The PDK used here is IHP SG13G2 with a modified .lib file: the timing, capacitance and power values were changed, while the .lef, .gds and wire RC files are unchanged. All results below are for the modified .lib, and differ from what the original PDK gives.

==> config.mk <==
export PLATFORM = ihp-sg13g2
export DESIGN_NAME = i2s_rx
export DESIGN_NICKNAME = d
export VERILOG_FILES = /design/src/rtl/i2s_rx_pkg.sv /design/src/rtl/i2s_rx_edge_sync.sv /design/src/rtl/i2s_rx.sv
export SDC_FILE = /design/constraint.sdc
export NUM_CORES = 1
export LEC_CHECK = 0
export ABC_AREA = 1
export BUFFER_PORTS_ARGS = -buffer_cell sg13g2_buf_4
export CAP_MARGIN = 20
export CORE_ASPECT_RATIO = 1.4
export CORE_MARGIN = 20
export CORE_UTILIZATION = 40
export CTS_BUF_LIST = sg13g2_buf_8 sg13g2_buf_16
export CTS_CLUSTER_DIAMETER = 100
export DETAILED_ROUTE_END_ITERATION = 12
export HOLD_SLACK_MARGIN = 0.05
export LIB_FILES = /design/modified/sg13g2_stdcell_typ_1p20V_25C.lib
export PLACE_DENSITY = 0.62
export RECOVER_POWER = 100
export SLEW_MARGIN = 30
export SYNTH_ARGS = -nofsm -noshare
export SYNTH_HDL_FRONTEND = slang
export SYNTH_SLANG_ARGS = --single-unit
==> constraint.sdc <==
create_clock -name clk -period 2.5 [get_ports clk]
set_input_delay 0 -clock clk [delete_from_list [all_inputs] [get_ports clk]]
set_output_delay 0 -clock clk [all_outputs]
set_load 0.005 [all_outputs]
==> src/rtl/i2s_rx_pkg.sv <==
// Shared constants and enumerations for the I2S receive path.
package i2s_pkg;

  localparam int DATA_W_DEF      = 24;
  localparam int SLOT_W_DEF      = 32;
  localparam int SYNC_STAGES_DEF = 2;

  typedef enum logic {
    CH_L = 1'b0,
    CH_R = 1'b1
  } chan_e;

  typedef enum logic [1:0] {
    ALIGN = 2'd0,
    SKIP  = 2'd1,
    SHIFT = 2'd2,
    PAD   = 2'd3
  } state_e;

endpackage

==> src/rtl/i2s_rx_edge_sync.sv <==
// Pin synchronisers for bclk/lrclk/sdata, plus the bclk rise pulse and the
// LRCLK change detect evaluated on each bclk rise.
module i2s_edge_sync #(
  parameter int SYNC_STAGES = 2
) (
  input  logic clk,
  input  logic rst,
  input  logic i_bclk,
  input  logic i_lrclk,
  input  logic i_sdata,
  output logic o_b_rise,
  output logic o_lr,
  output logic o_sd,
  output logic o_lr_edge
);

  logic [SYNC_STAGES-1:0] r_bclk_sync;
  logic [SYNC_STAGES-1:0] r_lr_sync;
  logic [SYNC_STAGES-1:0] r_sd_sync;
  logic                   r_bclk_prev;
  logic                   r_lr_prev;
  logic                   r_lr_seen;
  logic                   w_b_rise;
  logic                   w_lr;

  // NOTE: synchroniser flops carry no reset; resetting them would fabricate a
  // bclk rise when reset is released while the pin is high.
  always_ff @(posedge clk) begin
    r_bclk_sync <= {r_bclk_sync[SYNC_STAGES-2:0], i_bclk};
    r_lr_sync   <= {r_lr_sync[SYNC_STAGES-2:0], i_lrclk};
    r_sd_sync   <= {r_sd_sync[SYNC_STAGES-2:0], i_sdata};
    r_bclk_prev <= r_bclk_sync[SYNC_STAGES-1];
  end

  assign w_b_rise = r_bclk_sync[SYNC_STAGES-1] & ~r_bclk_prev;
  assign w_lr     = r_lr_sync[SYNC_STAGES-1];

  // The first sample after reset only seeds the history; it is never an edge.
  always_ff @(posedge clk) begin
    if (rst) begin
      r_lr_prev <= 1'b0;
      r_lr_seen <= 1'b0;
    end else if (w_b_rise) begin
      r_lr_prev <= w_lr;
      r_lr_seen <= 1'b1;
    end
  end

  assign o_b_rise  = w_b_rise;
  assign o_lr      = w_lr;
  assign o_sd      = r_sd_sync[SYNC_STAGES-1];
  assign o_lr_edge = w_b_rise & r_lr_seen & (w_lr != r_lr_prev);

endmodule

==> src/rtl/i2s_rx.sv <==
// Slave-mode I2S receiver: deserialises left/right words and offers pairs on
// a valid/ready port. Define I2S_RX_LEVEL_METER_EN to add the peak level meter.
module i2s_rx
  import i2s_pkg::*;
#(
  parameter int DATA_W      = DATA_W_DEF,
  parameter int SYNC_STAGES = SYNC_STAGES_DEF,
  parameter int SLOT_W      = SLOT_W_DEF
) (
  input  logic              clk,
  input  logic              rst,
  input  logic              bclk,
  input  logic              lrclk,
  input  logic              sdata,
  output logic [DATA_W-1:0] out_l,
  output logic [DATA_W-1:0] out_r,
  output logic              out_valid,
  input  logic              out_ready,
  output logic              overflow,
  output logic              err,
  input  logic              clr_flags
`ifdef I2S_RX_LEVEL_METER_EN
  ,
  output logic [DATA_W-2:0] level
`endif
);

  localparam int                   CNT_W      = $clog2(DATA_W + 1);
  localparam int                   SLOT_CNT_W = $clog2(SLOT_W + 2);
  localparam logic [CNT_W-1:0]     DATA_W_C   = CNT_W'(DATA_W);
  localparam logic [SLOT_CNT_W-1:0] SLOT_C    = SLOT_CNT_W'(SLOT_W);

  logic                  w_b_rise;
  logic                  w_lr;
  logic                  w_sd;
  logic                  w_lr_edge;

  state_e                r_state;
  chan_e                 r_chan;
  logic [DATA_W-1:0]     r_shift;
  logic [CNT_W-1:0]      r_bitcnt;
  logic [DATA_W-1:0]     r_word_l;
  logic [DATA_W-1:0]     r_word_r;
  logic                  r_pair_pend;
  logic                  r_short_err;
  logic [SLOT_CNT_W-1:0] r_slot_cnt;
  logic                  r_slot_armed;
  logic                  r_slot_err;
  logic [DATA_W-1:0]     r_out_l;
  logic [DATA_W-1:0]     r_out_r;
  logic                  r_out_valid;
  logic                  r_overflow;
  logic                  r_err;

  logic [DATA_W-1:0]     w_shift_next;
  logic [CNT_W-1:0]      w_bitcnt_next;
  logic [CNT_W-1:0]      w_pad_bits;
  logic [DATA_W-1:0]     w_partial;
  logic                  w_latch;
  logic [DATA_W-1:0]     w_latch_val;
  logic                  w_load;
  logic                  w_drop;

  i2s_edge_sync #(
    .SYNC_STAGES(SYNC_STAGES)
  ) u_sync (
    .clk      (clk),
    .rst      (rst),
    .i_bclk   (bclk),
    .i_lrclk  (lrclk),
    .i_sdata  (sdata),
    .o_b_rise (w_b_rise),
    .o_lr     (w_lr),
    .o_sd     (w_sd),
    .o_lr_edge(w_lr_edge)
  );

  assign w_shift_next  = {r_shift[DATA_W-2:0], w_sd};
  assign w_bitcnt_next = r_bitcnt + 1'b1;
  assign w_pad_bits    = DATA_W_C - r_bitcnt;
  assign w_partial     = r_shift << w_pad_bits;

  // NOTE: every always_comb output gets a default first so no latch is inferred.
  always_comb begin
    w_latch     = 1'b0;
    w_latch_val = w_shift_next;
    if (w_b_rise && r_state == SHIFT) begin
      if (w_lr_edge) begin
        w_latch     = 1'b1;
        w_latch_val = w_partial;
      end else if (w_bitcnt_next == DATA_W_C) begin
        w_latch = 1'b1;
      end
    end
  end

  // The b_rise on which LRCLK changes is slot position 0; SKIP drops the next one.
  always_ff @(posedge clk) begin
    if (rst) begin
      r_state     <= ALIGN;
      r_chan      <= CH_L;
      r_shift     <= '0;
      r_bitcnt    <= '0;
      r_word_l    <= '0;
      r_word_r    <= '0;
      r_pair_pend <= 1'b0;
      r_short_err <= 1'b0;
    end else begin
      r_pair_pend <= 1'b0;
      r_short_err <= 1'b0;
      if (w_b_rise) begin
        case (r_state)
          ALIGN: if (w_lr_edge && !w_lr) begin
            r_state <= SKIP;
            r_chan  <= CH_L;
          end
          SKIP: if (w_lr_edge) begin
            r_chan <= chan_e'(w_lr);
          end else begin
            r_state  <= SHIFT;
            r_bitcnt <= '0;
            r_shift  <= '0;
          end
          SHIFT: if (w_lr_edge) begin
            r_short_err <= 1'b1;
            r_state     <= SKIP;
            r_chan      <= chan_e'(w_lr);
          end else begin
            r_shift  <= w_shift_next;
            r_bitcnt <= w_bitcnt_next;
            if (w_bitcnt_next == DATA_W_C) r_state <= PAD;
          end
          PAD: if (w_lr_edge) begin
            r_state <= SKIP;
            r_chan  <= chan_e'(w_lr);
          end
          default: r_state <= ALIGN;
        endcase
      end
      if (w_latch) begin
        if (r_chan == CH_L) begin
          r_word_l <= w_latch_val;
        end else begin
          r_word_r    <= w_latch_val;
          r_pair_pend <= 1'b1;
        end
      end
    end
  end

  // Slot length is judged only between two observed LRCLK edges.
  always_ff @(posedge clk) begin
    if (rst) begin
      r_slot_cnt   <= '0;
      r_slot_armed <= 1'b0;
      r_slot_err   <= 1'b0;
    end else begin
      r_slot_err <= 1'b0;
      if (w_b_rise) begin
        if (w_lr_edge) begin
          r_slot_err   <= r_slot_armed && (r_slot_cnt != SLOT_C);
          r_slot_armed <= 1'b1;
          r_slot_cnt   <= SLOT_CNT_W'(1);
        end else if (r_slot_cnt <= SLOT_C) begin
          r_slot_cnt <= r_slot_cnt + 1'b1;
        end
      end
    end
  end

  assign w_load = r_pair_pend && (!r_out_valid || out_ready);
  assign w_drop = r_pair_pend && r_out_valid && !out_ready;

  always_ff @(posedge clk) begin
    if (rst) begin
      r_out_l     <= '0;
      r_out_r     <= '0;
      r_out_valid <= 1'b0;
      r_overflow  <= 1'b0;
      r_err       <= 1'b0;
    end else begin
      if (w_load) begin
        r_out_l     <= r_word_l;
        r_out_r     <= r_word_r;
        r_out_valid <= 1'b1;
      end else if (out_ready) begin
        r_out_valid <= 1'b0;
      end
      if (w_drop)         r_overflow <= 1'b1;
      else if (clr_flags) r_overflow <= 1'b0;
      if (r_short_err || r_slot_err) r_err <= 1'b1;
      else if (clr_flags)            r_err <= 1'b0;
    end
  end

  assign out_l     = r_out_l;
  assign out_r     = r_out_r;
  assign out_valid = r_out_valid;
  assign overflow  = r_overflow;
  assign err       = r_err;

`ifdef I2S_RX_LEVEL_METER_EN
  logic [DATA_W-2:0] r_level;
  logic [15:0]       r_decay;
  logic [DATA_W-2:0] w_mag_l;
  logic [DATA_W-2:0] w_mag_r;
  logic [DATA_W-2:0] w_level_max;

  // Magnitude of a two's-complement word; the most negative code saturates.
  function automatic logic [DATA_W-2:0] mag(input logic [DATA_W-1:0] x);
    logic [DATA_W-1:0] neg;
    neg = -x;
    if (!x[DATA_W-1])                             return x[DATA_W-2:0];
    else if (x == {1'b1, {(DATA_W-1){1'b0}}})     return '1;
    else                                          return neg[DATA_W-2:0];
  endfunction

  assign w_mag_l = mag(r_word_l);
  assign w_mag_r = mag(r_word_r);

  always_comb begin
    w_level_max = r_level;
    if (w_mag_l > w_level_max) w_level_max = w_mag_l;
    if (w_mag_r > w_level_max) w_level_max = w_mag_r;
  end

  // The decay timer restarts on every load so a fresh peak holds a full period.
  always_ff @(posedge clk) begin
    if (rst) begin
      r_level <= '0;
      r_decay <= '0;
    end else if (w_load) begin
      r_level <= w_level_max;
      r_decay <= '0;
    end else begin
      r_decay <= r_decay + 1'b1;
      if (&r_decay && r_level != '0) r_level <= r_level - 1'b1;
    end
  end

  assign level = r_level;
`endif

endmodule

==> ihp-sg13g2_excerpts/config.mk <==
# Excerpt of ihp-sg13g2/config.mk
# The design's config.mk overrides what is set with ?=.
export DONT_USE_CELLS += \
sg13g2_lgcp_1 \
sg13g2_sighold \
sg13g2_slgcp_1 \
sg13g2_dfrbp_2
export IO_PLACER_V ?= Metal2
export IO_PLACER_H ?= Metal3
export MIN_ROUTING_LAYER    ?= Metal2
export MAX_ROUTING_LAYER    ?= Metal5
==> ihp-sg13g2_excerpts/tech.lef <==
# Excerpt of ihp-sg13g2/lef/sg13g2_tech.lef
LAYER Metal1
  TYPE ROUTING ;
  DIRECTION HORIZONTAL ;
  PITCH 0.42 ;
  WIDTH 0.16 ;
END Metal1
LAYER Metal2
  TYPE ROUTING ;
  DIRECTION VERTICAL ;
  PITCH 0.48 ;
  WIDTH 0.20 ;
END Metal2
LAYER Metal3
  TYPE ROUTING ;
  DIRECTION HORIZONTAL ;
  PITCH 0.42 ;
  WIDTH 0.20 ;
END Metal3
LAYER Metal4
  TYPE ROUTING ;
  DIRECTION VERTICAL ;
  PITCH 0.48 ;
  WIDTH 0.20 ;
END Metal4
LAYER Metal5
  TYPE ROUTING ;
  DIRECTION HORIZONTAL ;
  PITCH 0.42 ;
  WIDTH 0.20 ;
END Metal5
# Excerpt of ihp-sg13g2/lef/sg13g2_stdcell.lef
SITE CoreSite
  CLASS CORE ;
  SIZE 0.48 BY 3.78 ;
END CoreSite
==> ihp-sg13g2_excerpts/setRC.tcl <==
# Excerpt of ihp-sg13g2/setRC.tcl
# kohm/um and pF/um, for estimates until the routed wires are extracted.
set_layer_rc -layer Metal2 -resistance 2.53519E-03 -capacitance 1.69121E-04
set_layer_rc -layer Metal3 -resistance 1.54329E-03 -capacitance 1.82832E-04
set_layer_rc -layer Metal4 -resistance 6.31424E-04 -capacitance 1.66454E-04
set_layer_rc -layer Metal5 -resistance 6.84051E-04 -capacitance 8.57431E-05
set_wire_rc -signal -resistance 2.07259E-03 -capacitance 1.73072E-04
set_wire_rc -clock -resistance 2.48603E-03 -capacitance 1.44812E-04
==> ihp-sg13g2_excerpts/modified/cells.lib <==
/* Modified .lib (not the original IHP SG13G2 values) */
/* Excerpt of the modified library that the flow read. It holds, for a selection of cell families,
   the type with the most total area after synthesis of run 1. It also covers part of the worst
   setup path after synthesis of run 1. Delay tables are given for some arcs of that path, cut to
   the rows and columns near its slews and loads. Of an arc's conditions, only those that set its
   delay on the path are kept. The other tables are samples, cut to their first index points. Other
   cells, attributes and tables are omitted. */
/* /design/modified/sg13g2_stdcell_typ_1p20V_25C.lib (modified) */
library (sg13g2_stdcell_typ_1p20V_25C) {
  delay_model : table_lookup;
  capacitive_load_unit (1,pf);
  leakage_power_unit : "1pW";
  time_unit : "1ns";
  voltage_unit : "1V";
  nom_voltage : 1.2;
  power_lut_template (POWER_7x7ds1) {
    variable_1 : input_transition_time;
    variable_2 : total_output_net_capacitance;
  }
  lu_table_template (TIMING_DELAY_7x7ds1) {
    variable_1 : input_net_transition;
    variable_2 : total_output_net_capacitance;
  }
  power_lut_template (passive_POWER_7x1ds1) {
    variable_1 : input_transition_time;
  }
  cell (sg13g2_a21oi_1) {
    area : 9.072;
    cell_leakage_power : 117.911;
    pin (Y) {
      direction : "output";
      function : "!((A1*A2)+B1)";
      internal_power () {
        related_pin : "B1";
        rise_power (POWER_7x7ds1) {
          index_1 ("0.0186, 0.0966, 0.174");
          index_2 ("0.001, 0.0234");
          values ( \
            "0.0024914, 0.00298849", \
            "0.00242536, 0.00271201", \
            "0.00259645, 0.00262697" \
          );
        }
      }
    }
    pin (A1) {
      direction : "input";
      capacitance : 0.00328517;
      rise_capacitance : 0.00325465;
      fall_capacitance : 0.00331569;
    }
    pin (A2) {
      direction : "input";
      capacitance : 0.00332394;
      rise_capacitance : 0.00337444;
      fall_capacitance : 0.00327344;
    }
    pin (B1) {
      direction : "input";
      capacitance : 0.00313734;
      rise_capacitance : 0.00321419;
      fall_capacitance : 0.00306049;
    }
  }
  cell (sg13g2_a21oi_2) {
    area : 14.5152;
    pin (Y) {
      direction : "output";
      function : "!((A1*A2)+B1)";
      timing () {
        related_pin : "A1";
        timing_sense : negative_unate;
        timing_type : combinational;
        cell_rise (TIMING_DELAY_7x7ds1) {
          index_1 ("0.0186, 0.0966");
          index_2 ("0.001, 0.0468");
          values ( \
            "0.0738523, 0.30884", \
            "0.116425, 0.364845" \
          );
        }
      }
    }
    pin (A1) {
      direction : "input";
      capacitance : 0.00633621;
      rise_capacitance : 0.00627634;
      fall_capacitance : 0.00639608;
    }
    pin (A2) {
      direction : "input";
      capacitance : 0.00662751;
      rise_capacitance : 0.00672678;
      fall_capacitance : 0.00652823;
    }
    pin (B1) {
      direction : "input";
      capacitance : 0.00614772;
      rise_capacitance : 0.006302;
      fall_capacitance : 0.00599343;
    }
  }
  cell (sg13g2_and2_1) {
    area : 9.072;
    cell_leakage_power : 103.208;
    pin (X) {
      direction : "output";
      function : "(A*B)";
      timing () {
        related_pin : "A";
        timing_sense : positive_unate;
        timing_type : combinational;
        cell_rise (TIMING_DELAY_7x7ds1) {
          index_1 ("0.0186, 0.0966");
          index_2 ("0.001, 0.0234, 0.039");
          values ( \
            "0.112706, 0.229639, 0.303934", \
            "0.167428, 0.286017, 0.360182" \
          );
        }
      }
    }
    pin (A) {
      direction : "input";
      capacitance : 0.00241543;
      rise_capacitance : 0.00241715;
      fall_capacitance : 0.0024137;
    }
    pin (B) {
      direction : "input";
      capacitance : 0.00240931;
      rise_capacitance : 0.00246002;
      fall_capacitance : 0.0023586;
    }
  }
  cell (sg13g2_buf_1) {
    area : 7.2576;
    cell_leakage_power : 155.547;
    pin (X) {
      direction : "output";
      function : "A";
    }
    pin (A) {
      direction : "input";
      capacitance : 0.00278397;
      rise_capacitance : 0.00282006;
      fall_capacitance : 0.00274788;
    }
  }
  cell (sg13g2_buf_2) {
    area : 9.072;
    pin (X) {
      direction : "output";
      function : "A";
      timing () {
        related_pin : "A";
        timing_sense : positive_unate;
        timing_type : combinational;
        cell_rise (TIMING_DELAY_7x7ds1) {
          index_1 ("0.0966, 0.174");
          index_2 ("0.001, 0.0468");
          values ( \
            "0.123431, 0.217434", \
            "0.155408, 0.251366" \
          );
        }
      }
    }
    pin (A) {
      direction : "input";
      capacitance : 0.00322169;
      rise_capacitance : 0.00327549;
      fall_capacitance : 0.00316789;
    }
  }
  cell (sg13g2_dfrbpq_1) {
    area : 48.9888;
    cell_leakage_power : 541.147;
    pin (Q) {
      direction : "output";
      function : "IQ";
      timing () {
        related_pin : "CLK";
        timing_sense : non_unate;
        timing_type : rising_edge;
        cell_rise (TIMING_DELAY_7x7ds1) {
          index_1 ("0.0186, 0.0966");
          index_2 ("0.001, 0.0234");
          values ( \
            "0.200079, 0.283592", \
            "0.24817, 0.332419" \
          );
        }
      }
    }
    pin (CLK) {
      direction : "input";
      capacitance : 0.0026035;
      rise_capacitance : 0.00279119;
      fall_capacitance : 0.00238453;
      internal_power () {
        rise_power (passive_POWER_7x1ds1) {
          index_1 ("0.0186, 0.0966, 0.174");
          values ( \
            "0.0133666, 0.0128992, 0.0129311" \
          );
        }
      }
    }
    pin (D) {
      direction : "input";
      capacitance : 0.00133444;
      rise_capacitance : 0.00132496;
      fall_capacitance : 0.00134394;
    }
    pin (RESET_B) {
      direction : "input";
      capacitance : 0.00478146;
      rise_capacitance : 0.00479079;
      fall_capacitance : 0.00477368;
    }
    ff (IQ,IQN) {
      clear : "RESET_B'";
      clocked_on : "CLK";
      next_state : "D";
    }
  }
  cell (sg13g2_inv_1) {
    area : 5.4432;
    cell_leakage_power : 53.5527;
    pin (Y) {
      direction : "output";
      function : "!(A)";
      timing () {
        related_pin : "A";
        timing_sense : negative_unate;
        timing_type : combinational;
        cell_fall (TIMING_DELAY_7x7ds1) {
          index_1 ("0.0186, 0.0966");
          index_2 ("0.001, 0.0234");
          values ( \
            "0.0266443, 0.0966786", \
            "0.0531768, 0.157919" \
          );
        }
      }
    }
    pin (A) {
      direction : "input";
      capacitance : 0.0030395;
      rise_capacitance : 0.00309435;
      fall_capacitance : 0.00298465;
    }
  }
  cell (sg13g2_nand2_1) {
    area : 7.2576;
    cell_leakage_power : 56.0595;
    pin (Y) {
      direction : "output";
      function : "!(A*B)";
    }
    pin (A) {
      direction : "input";
      capacitance : 0.00300137;
      rise_capacitance : 0.00304475;
      fall_capacitance : 0.00295799;
    }
    pin (B) {
      direction : "input";
      capacitance : 0.00309724;
      rise_capacitance : 0.00321987;
      fall_capacitance : 0.00297461;
    }
  }
  cell (sg13g2_nand2_2) {
    area : 10.8864;
    pin (Y) {
      direction : "output";
      function : "!(A*B)";
      timing () {
        related_pin : "A";
        timing_sense : negative_unate;
        timing_type : combinational;
        cell_fall (TIMING_DELAY_7x7ds1) {
          index_1 ("0.174, 0.3294, 0.6408");
          index_2 ("0.001, 0.0468");
          values ( \
            "0.1185, 0.403452", \
            "0.149618, 0.514337", \
            "0.194708, 0.679593" \
          );
        }
      }
    }
    pin (A) {
      direction : "input";
      capacitance : 0.00581528;
      rise_capacitance : 0.00591159;
      fall_capacitance : 0.00571899;
    }
    pin (B) {
      direction : "input";
      capacitance : 0.00594166;
      rise_capacitance : 0.0061904;
      fall_capacitance : 0.00569291;
    }
  }
  cell (sg13g2_nor2_1) {
    area : 7.2576;
    cell_leakage_power : 92.0451;
    pin (Y) {
      direction : "output";
      function : "!(A+B)";
    }
    pin (A) {
      direction : "input";
      capacitance : 0.00288865;
      rise_capacitance : 0.00286157;
      fall_capacitance : 0.00291572;
    }
    pin (B) {
      direction : "input";
      capacitance : 0.00277311;
      rise_capacitance : 0.00284313;
      fall_capacitance : 0.00270307;
    }
  }
  cell (sg13g2_nor2_2) {
    area : 10.8864;
    pin (Y) {
      direction : "output";
      function : "!(A+B)";
      timing () {
        related_pin : "B";
        timing_sense : negative_unate;
        timing_type : combinational;
        cell_rise (TIMING_DELAY_7x7ds1) {
          index_1 ("0.0186, 0.0966, 0.174, 0.3294");
          index_2 ("0.001, 0.0234, 0.039");
          values ( \
            "0.0621218, 0.198634, 0.28995", \
            "0.10317, 0.266484, 0.35985", \
            "0.124292, 0.323226, 0.42485", \
            "0.153585, 0.409994, 0.533374" \
          );
        }
      }
    }
    pin (A) {
      direction : "input";
      capacitance : 0.00551315;
      rise_capacitance : 0.00546972;
      fall_capacitance : 0.00555659;
    }
    pin (B) {
      direction : "input";
      capacitance : 0.0053241;
      rise_capacitance : 0.00546356;
      fall_capacitance : 0.00518463;
    }
  }
  cell (sg13g2_o21ai_1) {
    area : 9.072;
    cell_leakage_power : 89.9144;
    pin (Y) {
      direction : "output";
      function : "!((A1+A2)*B1)";
      timing () {
        related_pin : "B1";
        timing_sense : negative_unate;
        timing_type : combinational;
        when : "(!A1 * A2)";
        cell_fall (TIMING_DELAY_7x7ds1) {
          index_1 ("0.0186, 0.0966");
          index_2 ("0.001, 0.0234");
          values ( \
            "0.0433561, 0.178098", \
            "0.0728726, 0.234165" \
          );
        }
      }
      internal_power () {
        related_pin : "B1";
        rise_power (POWER_7x7ds1) {
          index_1 ("0.0186, 0.0966");
          index_2 ("0.001, 0.0234");
          values ( \
            "0.00220946, 0.00287948", \
            "0.00200937, 0.00257155" \
          );
        }
      }
    }
    pin (A1) {
      direction : "input";
      capacitance : 0.0032704;
      rise_capacitance : 0.00336025;
      fall_capacitance : 0.00318055;
    }
    pin (A2) {
      direction : "input";
      capacitance : 0.00324038;
      rise_capacitance : 0.00342171;
      fall_capacitance : 0.00305905;
    }
    pin (B1) {
      direction : "input";
      capacitance : 0.00311334;
      rise_capacitance : 0.00320063;
      fall_capacitance : 0.00302605;
    }
  }
  cell (sg13g2_or2_1) {
    area : 9.072;
    cell_leakage_power : 152.81;
    pin (X) {
      direction : "output";
      function : "(A+B)";
      timing () {
        related_pin : "A";
        timing_sense : positive_unate;
        timing_type : combinational;
        cell_rise (TIMING_DELAY_7x7ds1) {
          index_1 ("0.0186, 0.0966, 0.174");
          index_2 ("0.001, 0.0234");
          values ( \
            "0.0704584, 0.152926", \
            "0.116913, 0.200035", \
            "0.146871, 0.23108" \
          );
        }
      }
    }
    pin (A) {
      direction : "input";
      capacitance : 0.00207375;
      rise_capacitance : 0.00206581;
      fall_capacitance : 0.00208168;
    }
    pin (B) {
      direction : "input";
      capacitance : 0.00192958;
      rise_capacitance : 0.00197313;
      fall_capacitance : 0.00188603;
    }
  }
  cell (sg13g2_tiehi) {
    area : 7.2576;
    cell_leakage_power : 57.4854;
    pin (L_HI) {
      direction : "output";
      function : "1";
    }
  }
  cell (sg13g2_xnor2_1) {
    area : 14.5152;
    cell_leakage_power : 171.395;
    pin (Y) {
      direction : "output";
      function : "!(A^B)";
      timing () {
        related_pin : "A";
        timing_sense : non_unate;
        timing_type : combinational;
        cell_rise (TIMING_DELAY_7x7ds1) {
          index_1 ("0.0186, 0.0966");
          index_2 ("0.001, 0.0234");
          values ( \
            "0.0728908, 0.249796", \
            "0.109797, 0.292901" \
          );
        }
      }
    }
    pin (A) {
      direction : "input";
      capacitance : 0.00640884;
      rise_capacitance : 0.00644668;
      fall_capacitance : 0.006371;
    }
    pin (B) {
      direction : "input";
      capacitance : 0.00580067;
      rise_capacitance : 0.00582496;
      fall_capacitance : 0.00577639;
    }
  }
}
Results with the modified .lib:
Word-level counts from Yosys, hierarchy flattened. Index checks and enable logic that the tools add are counted.

Add/subtract/negate cells: 3. Magnitude comparators: 1. Bitwise gates (word level): 9. Multiplexer cells: 29. Reduce and logical (&&, ||, !) cells: 28. Shift-type cells: 1. Eq/ne operators: 12.

Operators with widths (number): 2-to-1 mux 24 bit (4); one-hot mux 24 bit (2 select lines) (1); left shift 24 x 5 -> 24 bit (1); 2-to-1 mux 1 bit (12); 2-to-1 mux 6 bit (2); 2-to-1 mux 2 bit (5); 2-to-1 mux 5 bit (2); one-hot mux 5 bit (2 select lines) (1); nonzero test 2 bit (5); OR reduction 3 bit (3); inequality test 2 bit (second input constant) (4); one-hot mux 2 bit (4 select lines) (1); AND reduction 2 bit (4); adder 6 x 1 -> 6 bit (second input constant) (1); less-or-equal comparator 6 bit (second input constant) (1); logical AND 1 bit (6); inequality test 6 bit (second input constant) (1); NOT 1 bit (6); adder 5 x 1 -> 5 bit (second input constant) (1); == test 5 bit (second input constant) (1); AND reduction 5 bit (1); subtractor 5 bit (first input constant) (1); == test 2 bit (second input constant) (2); AND reduction 4 bit (1); 11 further kinds (16).

Output and inout port bits: 51. Flip-flop bits (word level): 150. Input bits: 7. Logic and storage cells: 105.

Longest topological paths before layout. Gate-level depths: netlist of run 1.

Word-level depth: 8. Gate-level depth with buffers: 14.

Modules after synthesis. Synthesis of run 1 repeated with hierarchy kept, for this count alone.

Cell total of the unflattened synthesis: 934. Area, all modules: 13906.3 um^2.

By module, submodules not included: i2s_rx (cells an instance 913, sequential area each 6907.4 um^2, area an instance 13352.9 um^2, instances 1); i2s_edge_sync (cells an instance 21, sequential area each 440.9 um^2, area an instance 553.4 um^2, instances 1).

Worst setup path before layout of run 1. No wires, ideal clock.

Kind: register -> register. Start: register u_sync.r_bclk_sync[1]. End: register r_word_l[16]. Required time: 2.347 ns. Path slack: 0.198 ns. Clock period less this slack: 2.302 ns. Cell stages (with the launch flop): 15. Arrival time: 2.149 ns. Path through: dfrbpq_1 > inv_1 > nor2_2 > nand2_2 > nor2_2 > inv_2 > o21ai_1 > nand3_1 > nor2_2 > buf_2 > inv_8 > buf_8 > a21oi_2 > o21ai_1 > inv_1.

Longest elaborated chain between the ends: 6. Elaborated cells between the ends (all ways): 9. Classes of those cells: mux: 4; bitwise: 3; reduce/logical: 2.

Ends and longest elaborated chain: from (decl) (line i2s_rx_edge_sync.sv:17) `logic [SYNC_STAGES-1:0] r_bclk_sync;`; from (signal assigned) (line i2s_rx_edge_sync.sv:29) `r_bclk_sync <= {r_bclk_sync[SYNC_STAGES-2:0], i_bclk};`; bitwise AND 1 bit * (line i2s_rx_edge_sync.sv:35) `assign w_b_rise = r_bclk_sync[SYNC_STAGES-1] & ~r_bclk_prev;`; bitwise AND 1 bit (2 in series) (line i2s_rx_edge_sync.sv:52) `assign o_lr_edge = w_b_rise & r_lr_seen & (w_lr != r_lr_prev);`; 2-to-1 mux 1 bit (line i2s_rx.sv:88) `if (w_lr_edge) begin`; 2-to-1 mux 1 bit (line i2s_rx.sv:87) `if (w_b_rise && r_state == SHIFT) begin`; AND reduction 2 bit (no source line); to (signal assigned) (line i2s_rx.sv:142) `r_word_l <= w_latch_val;`; to (decl) (line i2s_rx.sv:42) `logic [DATA_W-1:0] r_word_l;`.

Every way passes the cells marked *; elsewhere a longest branch is shown, timed or not. A chain may end at the register's enable or synchronous reset.

Worst setup path in the final report of run 1.
Start: register r_bitcnt[0]. End: register r_word_l[13].

Longest elaborated chain between the ends: 6. Elaborated cells between the ends (all ways): 10. Classes of those cells: add/sub: 2; eq/ne: 1; shift: 1; mux: 5; reduce/logical: 1.

Ends and longest elaborated chain: from (decl) (line i2s_rx.sv:41) `logic [CNT_W-1:0] r_bitcnt;`; from (signal assigned) (line i2s_rx.sv:130) `r_bitcnt <= w_bitcnt_next;`; branches (longest 6 deep; another with subtractor 5 bit).

Several ways; the timed one is not identified.

The excerpt's cells in the synthesized netlist of run 1.
Cells by type: dfrbpq_1 (number 150, total area 7348.3 um^2); o21ai_1 (number 207, total area 1877.9 um^2); a21oi_1 (number 158, total area 1433.4 um^2); nand2_1 (number 102, total area 740.3 um^2); inv_1 (number 123, total area 669.5 um^2); nor2_1 (number 45, total area 326.6 um^2); buf_1 (number 42, total area 304.8 um^2); a21oi_2 (number 13, total area 188.7 um^2); buf_2 (number 15, total area 136.1 um^2); xnor2_1 (number 7, total area 101.6 um^2); nor2_2 (number 6, total area 65.3 um^2); and2_1 (number 6, total area 54.4 um^2); or2_1 (number 6, total area 54.4 um^2); nand2_2 (number 2, total area 21.8 um^2); tiehi (number 1, total area 7.3 um^2); other types (17) (number 73, total area 801.7 um^2); all cells (number 956, total area 14132.1 um^2).

Worst setup path after synthesis of run 1, arc by arc. No wires, ideal clock.

Kind: register -> register. Clock arrival at the launching flip-flop: 0.0000 ns.

Arc by arc: dfrbpq_1 (arc CLK->Q, transitions rise->rise, input transition 0.0000 ns, fanout 2, output load 0.0044 pF, cell delay 0.2013 ns, output arrival 0.2013 ns); inv_1 (arc A->Y, transitions rise->fall, input transition 0.0388 ns, fanout 1, output load 0.0052 pF, cell delay 0.0483 ns, output arrival 0.2496 ns); nor2_2 (arc B->Y, transitions fall->rise, input transition 0.0351 ns, fanout 7, output load 0.0254 pF, cell delay 0.2250 ns, output arrival 0.4746 ns); nand2_2 (arc A->Y, transitions rise->fall, input transition 0.2450 ns, fanout 1, output load 0.0052 pF, cell delay 0.1621 ns, output arrival 0.6367 ns); nor2_2 (arc B->Y, transitions fall->rise, input transition 0.1231 ns, fanout 4, output load 0.0152 pF, cell delay 0.2220 ns, output arrival 0.8587 ns); inv_2 (arc A->Y, transitions rise->fall, input transition 0.1909 ns, fanout 2, output load 0.0074 pF, cell delay 0.0802 ns, output arrival 0.9389 ns); o21ai_1 (arc B1->Y, transitions fall->rise, input transition 0.0589 ns, fanout 2, output load 0.0064 pF, cell delay 0.0850 ns, output arrival 1.0239 ns); nand3_1 (arc A->Y, transitions rise->fall, input transition 0.1594 ns, fanout 2, output load 0.0104 pF, cell delay 0.2964 ns, output arrival 1.3203 ns); nor2_2 (arc B->Y, transitions fall->rise, input transition 0.2633 ns, fanout 1, output load 0.0033 pF, cell delay 0.1647 ns, output arrival 1.4850 ns); buf_2 (arc A->X, transitions rise->rise, input transition 0.1395 ns, fanout 5, output load 0.0450 pF, cell delay 0.2326 ns, output arrival 1.7176 ns); inv_8 (arc A->Y, transitions rise->fall, input transition 0.1345 ns, fanout 8, output load 0.0346 pF, cell delay 0.0708 ns, output arrival 1.7884 ns); buf_8 (arc A->X, transitions fall->fall, input transition 0.0504 ns, fanout 10, output load 0.0543 pF, cell delay 0.1282 ns, output arrival 1.9166 ns); a21oi_2 (arc A1->Y, transitions fall->rise, input transition 0.0483 ns, fanout 1, output load 0.0032 pF, cell delay 0.1016 ns, output arrival 2.0182 ns); o21ai_1 (arc B1->Y, transitions rise->fall, input transition 0.0955 ns, fanout 1, output load 0.0030 pF, cell delay 0.0867 ns, output arrival 2.1049 ns); inv_1 (arc A->Y, transitions fall->rise, input transition 0.0650 ns, fanout 1, output load 0.0013 pF, cell delay 0.0444 ns, output arrival 2.1493 ns).

Arrival time: 2.1493 ns. Required time: 2.3470 ns. Path slack: 0.1977 ns.

Results with the modified .lib:
==> results of run 1 <==
layout make-up:
| class | count | share of cell area [%] |
|---|---|---|
| multi-input cells | 611 | 28.90 |
| clock buffers | 49 | 7.728 |
| inverters | 128 | 3.878 |
| tie cells | 150 | 5.593 |
| repair buffers | 283 | 15.85 |
| clock inverters | 10 | 0.2797 |
| flip-flops and latches | 150 | 37.77 |
timing repair:
action                                  CTS  global route
hold buffers                              8             1
endpoints found under the setup margin   23            75
hold endpoints to repair                 19             1
setup buffers                             7            23
gates resized for setup                  14            94
pin swaps                                12            55
sequential cells by signal, indices dropped and copies added, names as in the netlist, 5 cells and up:
register,flops
r_shift,24
r_word_l,24
r_word_r,24
r_bitcnt,5
out_l,24
r_slot_cnt,6
out_r,24
power breakdown:
part | switching [mW] | internal (mW)
registers | 0.00422 | 3.93
clock network | 0.908 | 1.75
logic | 0.0731 | 0.0291
total | 0.986 | 5.71
metal layers:
metal	wire (µm)	part of all wire [%]	vias to the layer above	global-route usage (%)
Metal1	-	-	3991	-
Metal2	16230	56	3310	19.81
Metal3	11340	39	211	10.54
Metal4	1654	5.7	0	0.2959
Metal5	0	0	-	0
cell usage after synthesis:
cell type and number:
inv_4 1, a21oi_1 158, nor2b_1 2, xor2_1 1, tiehi 1, or3_1 2
a21o_1 1, nand4_1 1, nor3_2 1, nor2b_2 1, o21ai_1 207, nand2_1 102
nand2_2 2, a22oi_1 7, buf_2 15, nor4_1 3, inv_8 2, dfrbpq_1 150
nand2b_1 4, inv_2 2, nor3_1 8, xnor2_1 7, nand3_1 28, and2_1 6
nor2_1 45, nor2_2 6, buf_4 6, buf_8 3, a21oi_2 13, or2_1 6
buf_1 42, inv_1 123
worst reg2reg max path, stage delays in order (launching register included):
cell and delay [ns]:
dfrbpq_2 0.32, buf_8 0.15, xor2_1 0.26, buf_2 0.24
buf_8 0.13, a21oi_2 0.05, o21ai_1 0.23, nand2_2 0.21
buf_2 0.17, o21ai_1 0.18, o21ai_1 0.22, o21ai_1 0.19
inv_1 0.07
path summary, 6_finish.rpt:
kind	endpoint	slack (ns)
max	r_word_l[13]$_SDFFE_PP0P_	-0.06
min	u_sync.r_bclk_sync[1]$_DFF_P_	0.25
max reg2reg	r_word_l[13]$_SDFFE_PP0P_	-0.06
min reg2reg	u_sync.r_bclk_sync[1]$_DFF_P_	0.25
per-stage QoR:
stage               hold WS (ns)   TNS (ns)  instance area, µm²  worst slack, ns
floorplan                0.04125          0               15210           0.1977
global placement          0.1221     -1.734               17050          -0.1677
detailed placement        0.1223     -2.378               17050          -0.2154
CTS                      0.06329  -0.001551               18840        -0.001551
global route              0.2523     -10.20               19460          -0.2078
finish                    0.2458    -0.2425               19460         -0.06216
logic make-up after synthesis:
kind of cell,count (synthesis)
xor gates and xnor gates,8
buffers and inverters,194
other,1
and+or+nand+nor,217
AOI/OAI and AO/OA,386
DFF,150
==> impl_metrics.json, run 1 <==
{
  "drive_above_1_share_pct": 13.83,
  "cp_num_cells": 12,
  "clock_latency_ns": 0.56,
  "drt_pass1_iterations": 5,
  "grt_pass1_vias": 7276,
  "drv_fanout": 1,
  "synth_top_area_cell": "dfrbpq_1",
  "diodes": 0,
  "cap_violations": 0,
  "grt.overflow.total": 0,
  "ys_warn_count": 1,
  "dieWidth_um": 198.9,
  "grtUsageTotal_pct": 7.405,
  "hp-class": "flip-flop to flip-flop",
  "viasPerCell": 5.440,
  "cts_buffers": 49,
  "final_cell_mix": "o21ai_1, buf_1, tiehi",
  "row_count": 58,
  "clk_pin_slew_ns": 0.04,
  "synth_comb_area_leader": "compound AO/OA/AOI/OAI gates",
  "tritoncts": "done",
  "finalNonFillerCells": 1381,
  "worstSetupPathType": "flip-flop to flip-flop",
  "crit_slowest_cell": "dfrbpq_2",
  "slew_headroom_pct": 80.13,
  "post-route-period-util_pct": 102.5,
  "grt_pass1_wl_mm": 45.42,
  "fin_worst_skew_ns": 0.008256,
  "wl_per_cell_um": 21.16,
  "rsz0062_at_grt": "true",
  "power_mw": 6.701,
  "core_area_um2": 34730,
  "globalplace.congestion": 0.5302,
  "io_pins": 58,
  "clock_tree.root_cell": "buf_8",
  "synth_compound_area_share_pct": 25.39,
  "cp-start-kind": "flip-flop",
  "syn_inst": 956,
  "final_core_utilization_pct": 56.04,
  "synthMuxAreaShare_pct": 0,
  "rr_worst_depth": 12,
  "antenna_found_initial": 0,
  "synth_seq_area_share_pct": 52.00,
  "area_growth_pct": 37.72,
  "leakage_nw": 1089,
  "min_period_ns": 2.562,
  "nets": 1380,
  "synth.avg_cell_area_um2": 14.78,
  "final_common_cell": "o21ai_1",
  "path_cells": "buf_8 -> xor2_1 -> buf_2 -> buf_8 -> a21oi_2 -> o21ai_1 -> nand2_2 -> buf_2 -> o21ai_1 -> o21ai_1 -> o21ai_1 -> inv_1",
  "violations": "max-fanout violations, negative setup slack",
  "ant_nets": 0,
  "die_height_um": 262.4,
  "tap_cells": 0,
  "crit_buf_inv": 5,
  "crit_start": "r_bitcnt[0]$_SDFFE_PP0P_",
  "synth_xor_area_share_pct": 0.8217,
  "crit_path_max_incr_delay_ns": 0.32,
  "yosys-top-cells-area": "dfrbpq_1, o21ai_1, a21oi_1",
  "initial_utilization_pct": 40.69,
  "synth_cell_types": 32,
  "setup_viol": 8,
  "grt_max_degree": 17,
  "seq_area_um2": 7352,
  "wirelength_mm": 29.23,
  "numClockSinks": 150,
  "drc": 0,
  "required_ns": 2.90,
  "path_delay_family": "compound AO/OA/AOI/OAI gates",
  "die_area_um2": 52180,
  "status": "complete, but fails checks",
  "worst_pin_slew_ns": 0.4981,
  "htreeDepth": 5,
  "crit_fanout": 7,
  "multiInputGateArea_um2": 5625,
  "first_iter_violations": 428,
  "worstHoldStart": "u_sync.r_bclk_sync[0]$_DFF_P_",
  "fmax_mhz": 390.3,
  "port_buffers": 57,
  "power_density_nw_per_um2": 344.3,
  "syn-cell-area_um2": 14130,
  "dp.cells": 1284,
  "report.final.slew_viol_count": 0,
  "fillers": 1972,
  "holdPathStages": 0,
  "fin_ws_ns": -0.06216,
  "synth_top_area_share_pct": 52.00,
  "clk_path_buf_depth": 3,
  "synth-simple-area-share_pct": 12.33,
  "peakVddDrop_v": 0.01135,
  "hold_violations": 0,
  "critPathCaptureType": "flip-flop",
  "vias": 7512,
  "worstPathArrival_ns": 2.96,
  "r2r_start": "r_bitcnt[0]$_SDFFE_PP0P_",
  "path_common_cell": "o21ai_1",
  "dp.final_hpwl_mm": 22.41,
  "synth-seq-cells": 150
}
Note: power is estimated with default switching activity, not from simulation.
==> run 2: changes to the inputs <==
Settings changed: CAP_MARGIN 20 to default, CTS_BUF_LIST sg13g2_buf_8 sg13g2_buf_16 to sg13g2_buf_4 sg13g2_buf_8.
Results with the modified .lib:
==> run 2 against run 1 <==
Against the previous run:
- the run still ends with max-fanout violations, negative setup slack unresolved
- non-clock buffer count down 2
- die area is the same
- critical path depth is 1 lower
- flip-flop and latch count unchanged
- maximum frequency shrank 0.48%
- total power is 8.0% lower
- hold slack worse by 0.0015 ns
- worst setup slack worse by 0.012 ns
- sequential power barely moved
- register-to-register slack barely moved
- clock power down 20%
- clock skew rose by 0.013 ns
- highest routed layer unchanged
==> impl_metrics.json, run 2 (synthesized netlist as in run 1, its figures left out) <==
{
  "crit_slowest_cell": "dfrbpq_2",
  "hp-class": "flip-flop to flip-flop",
  "leakage_nw": 1087,
  "finalNonFillerCells": 1379,
  "diodes": 0,
  "critPathCaptureType": "flip-flop",
  "tns_ns": -0.5392,
  "port_buffers": 57,
  "die_area_um2": 52180,
  "drt_pass1_iterations": 5,
  "hold_violations": 0,
  "fmax_mhz": 388.4,
  "worstSetupPathType": "flip-flop to flip-flop",
  "die_height_um": 262.4,
  "tap_cells": 0,
  "path_common_cell": "o21ai_1",
  "worst_pin_slew_ns": 0.5084,
  "core_area_um2": 34730,
  "drv_fanout": 1,
  "fin_worst_skew_ns": 0.02154,
  "final_core_utilization_pct": 55.86,
  "fillers": 1987,
  "rsz0062_at_grt": "true",
  "timing.hold.ws_ns": 0.2443,
  "area_growth_pct": 37.27,
  "clock_latency_ns": 0.46,
  "io_pins": 58,
  "report.final.slew_viol_count": 0,
  "required_ns": 2.76,
  "drive_above_1_share_pct": 14.65,
  "initial_utilization_pct": 40.69,
  "crit_path_max_incr_delay_ns": 0.34,
  "numClockSinks": 150,
  "drc": 0,
  "vias": 7411,
  "globalplace.congestion": 0.5302,
  "viasPerCell": 5.374,
  "wl_per_cell_um": 21.21,
  "tritoncts": "done",
  "nets": 1378,
  "power_density_nw_per_um2": 317.7,
  "ant_nets": 0,
  "fin_ws_ns": -0.07461,
  "slew_headroom_pct": 79.72,
  "row_count": 58,
  "htreeDepth": 5,
  "dieWidth_um": 198.9,
  "post-route-period-util_pct": 103.0,
  "worstPathArrival_ns": 2.83,
  "wirelength_mm": 29.25,
  "setup_viol": 15,
  "min_period_ns": 2.575,
  "grt_pass1_wl_mm": 44.85,
  "dp.final_hpwl_mm": 22.41,
  "grtUsageTotal_pct": 7.324,
  "clk_path_buf_depth": 3,
  "crit_fanout": 7,
  "antenna_found_initial": 0,
  "dp.cells": 1284,
  "status": "complete, but fails checks",
  "crit_buf_inv": 3,
  "peakVddDrop_v": 0.01019,
  "final_common_cell": "o21ai_1",
  "cts_buffers": 49,
  "path_cells": "buf_8 -> xor2_1 -> buf_2 -> buf_8 -> a21oi_1 -> o21ai_1 -> nand2_2 -> nand2_2 -> o21ai_1 -> o21ai_1 -> a21oi_1",
  "clk_pin_slew_ns": 0.04,
  "cp-start-kind": "flip-flop",
  "violations": "max-fanout violations, negative setup slack",
  "cap_violations": 0,
  "grt_pass1_vias": 7215,
  "clock_tree.root_cell": "buf_8",
  "grt_max_degree": 17,
  "grt.overflow.total": 0,
  "path_delay_family": "compound AO/OA/AOI/OAI gates",
  "final_cell_mix": "o21ai_1, tiehi, dfrbpq_1",
  "first_iter_violations": 376,
  "r2r_slack_ns": -0.07
}
-- run 2: cell count changes in the layout (fill, tap and decap cells not counted), moves of 4 or more --
cell,previous run,this run
buf_8,54,73
buf_16,18,8
buf_2,36,31
buf_1,151,147
nand2_1,91,87
nand2_2,13,17
-- run 2: worst paths after layout --
| check | start | to | depth (start not counted) |
|---|---|---|---|
| setup / recovery | r_bitcnt[0]$_SDFFE_PP0P_ | r_word_r[21]$_SDFFE_PP0P_ | 11 |
| hold / removal | u_sync.r_bclk_sync[0]$_DFF_P_ | u_sync.r_bclk_sync[1]$_DFF_P_ | 0 |
| setup reg to reg | r_bitcnt[0]$_SDFFE_PP0P_ | r_word_r[21]$_SDFFE_PP0P_ | 11 |
| hold reg to reg | u_sync.r_bclk_sync[0]$_DFF_P_ | u_sync.r_bclk_sync[1]$_DFF_P_ | 0 |
-- run 2: what timing repair did --
action,4_1_cts,5_1_grt
hold buffers,6,0
gates resized for setup,15,121
cloned,0,0
setup endpoints to repair,24,76
setup buffers,7,23
hold endpoints to repair,10,0
pin swaps,12,75
-- run 2: per-layer routing --
layer   vias up  GRT usage, %  routed length [µm]
Metal1     3990             -                   -
Metal2     3259         19.64               16740
Metal4        0        0.1437                1184
Metal3      162         10.51               11330
Metal5        -             0                   0
-- run 2: report_power, final --
part / switching, mW / internal (mW)
clock network: 0.812 / 1.31
registers: 0.00409 / 3.93
logic: 0.0733 / 0.0271
-- run 2: cell type report --
cell class	count	area, µm²	area share [%]
inverter	128	769.3	3.966
sequential	150	7350	37.89
clock inverter	10	54.43	0.2806
multi-input combinational	611	5663	29.19
tie	150	1089	5.612
clock buffer	49	1156	5.958
timing repair buffer	281	3319	17.11
-- run 2: stage by stage --
step | setup slack (ns) | power, mW | cell area [µm²]
floorplan | 0.1977 | 4.043 | 15210
global placement | -0.1677 | 4.067 | 17050
detailed placement | -0.2154 | 4.069 | 17050
CTS | 0.003378 | 6.190 | 18460
global route | -0.2221 | 6.309 | 19400
finish | -0.07461 | 6.163 | 19400
-- run 2: worst reg2reg max path, delay by kind of cell (launching register included) --
kind	cells	stage delay (ns)
compound gates	5	0.93
buf+inv	3	0.53
flops	1	0.34
simple gates	2	0.32
xor+xnor	1	0.27
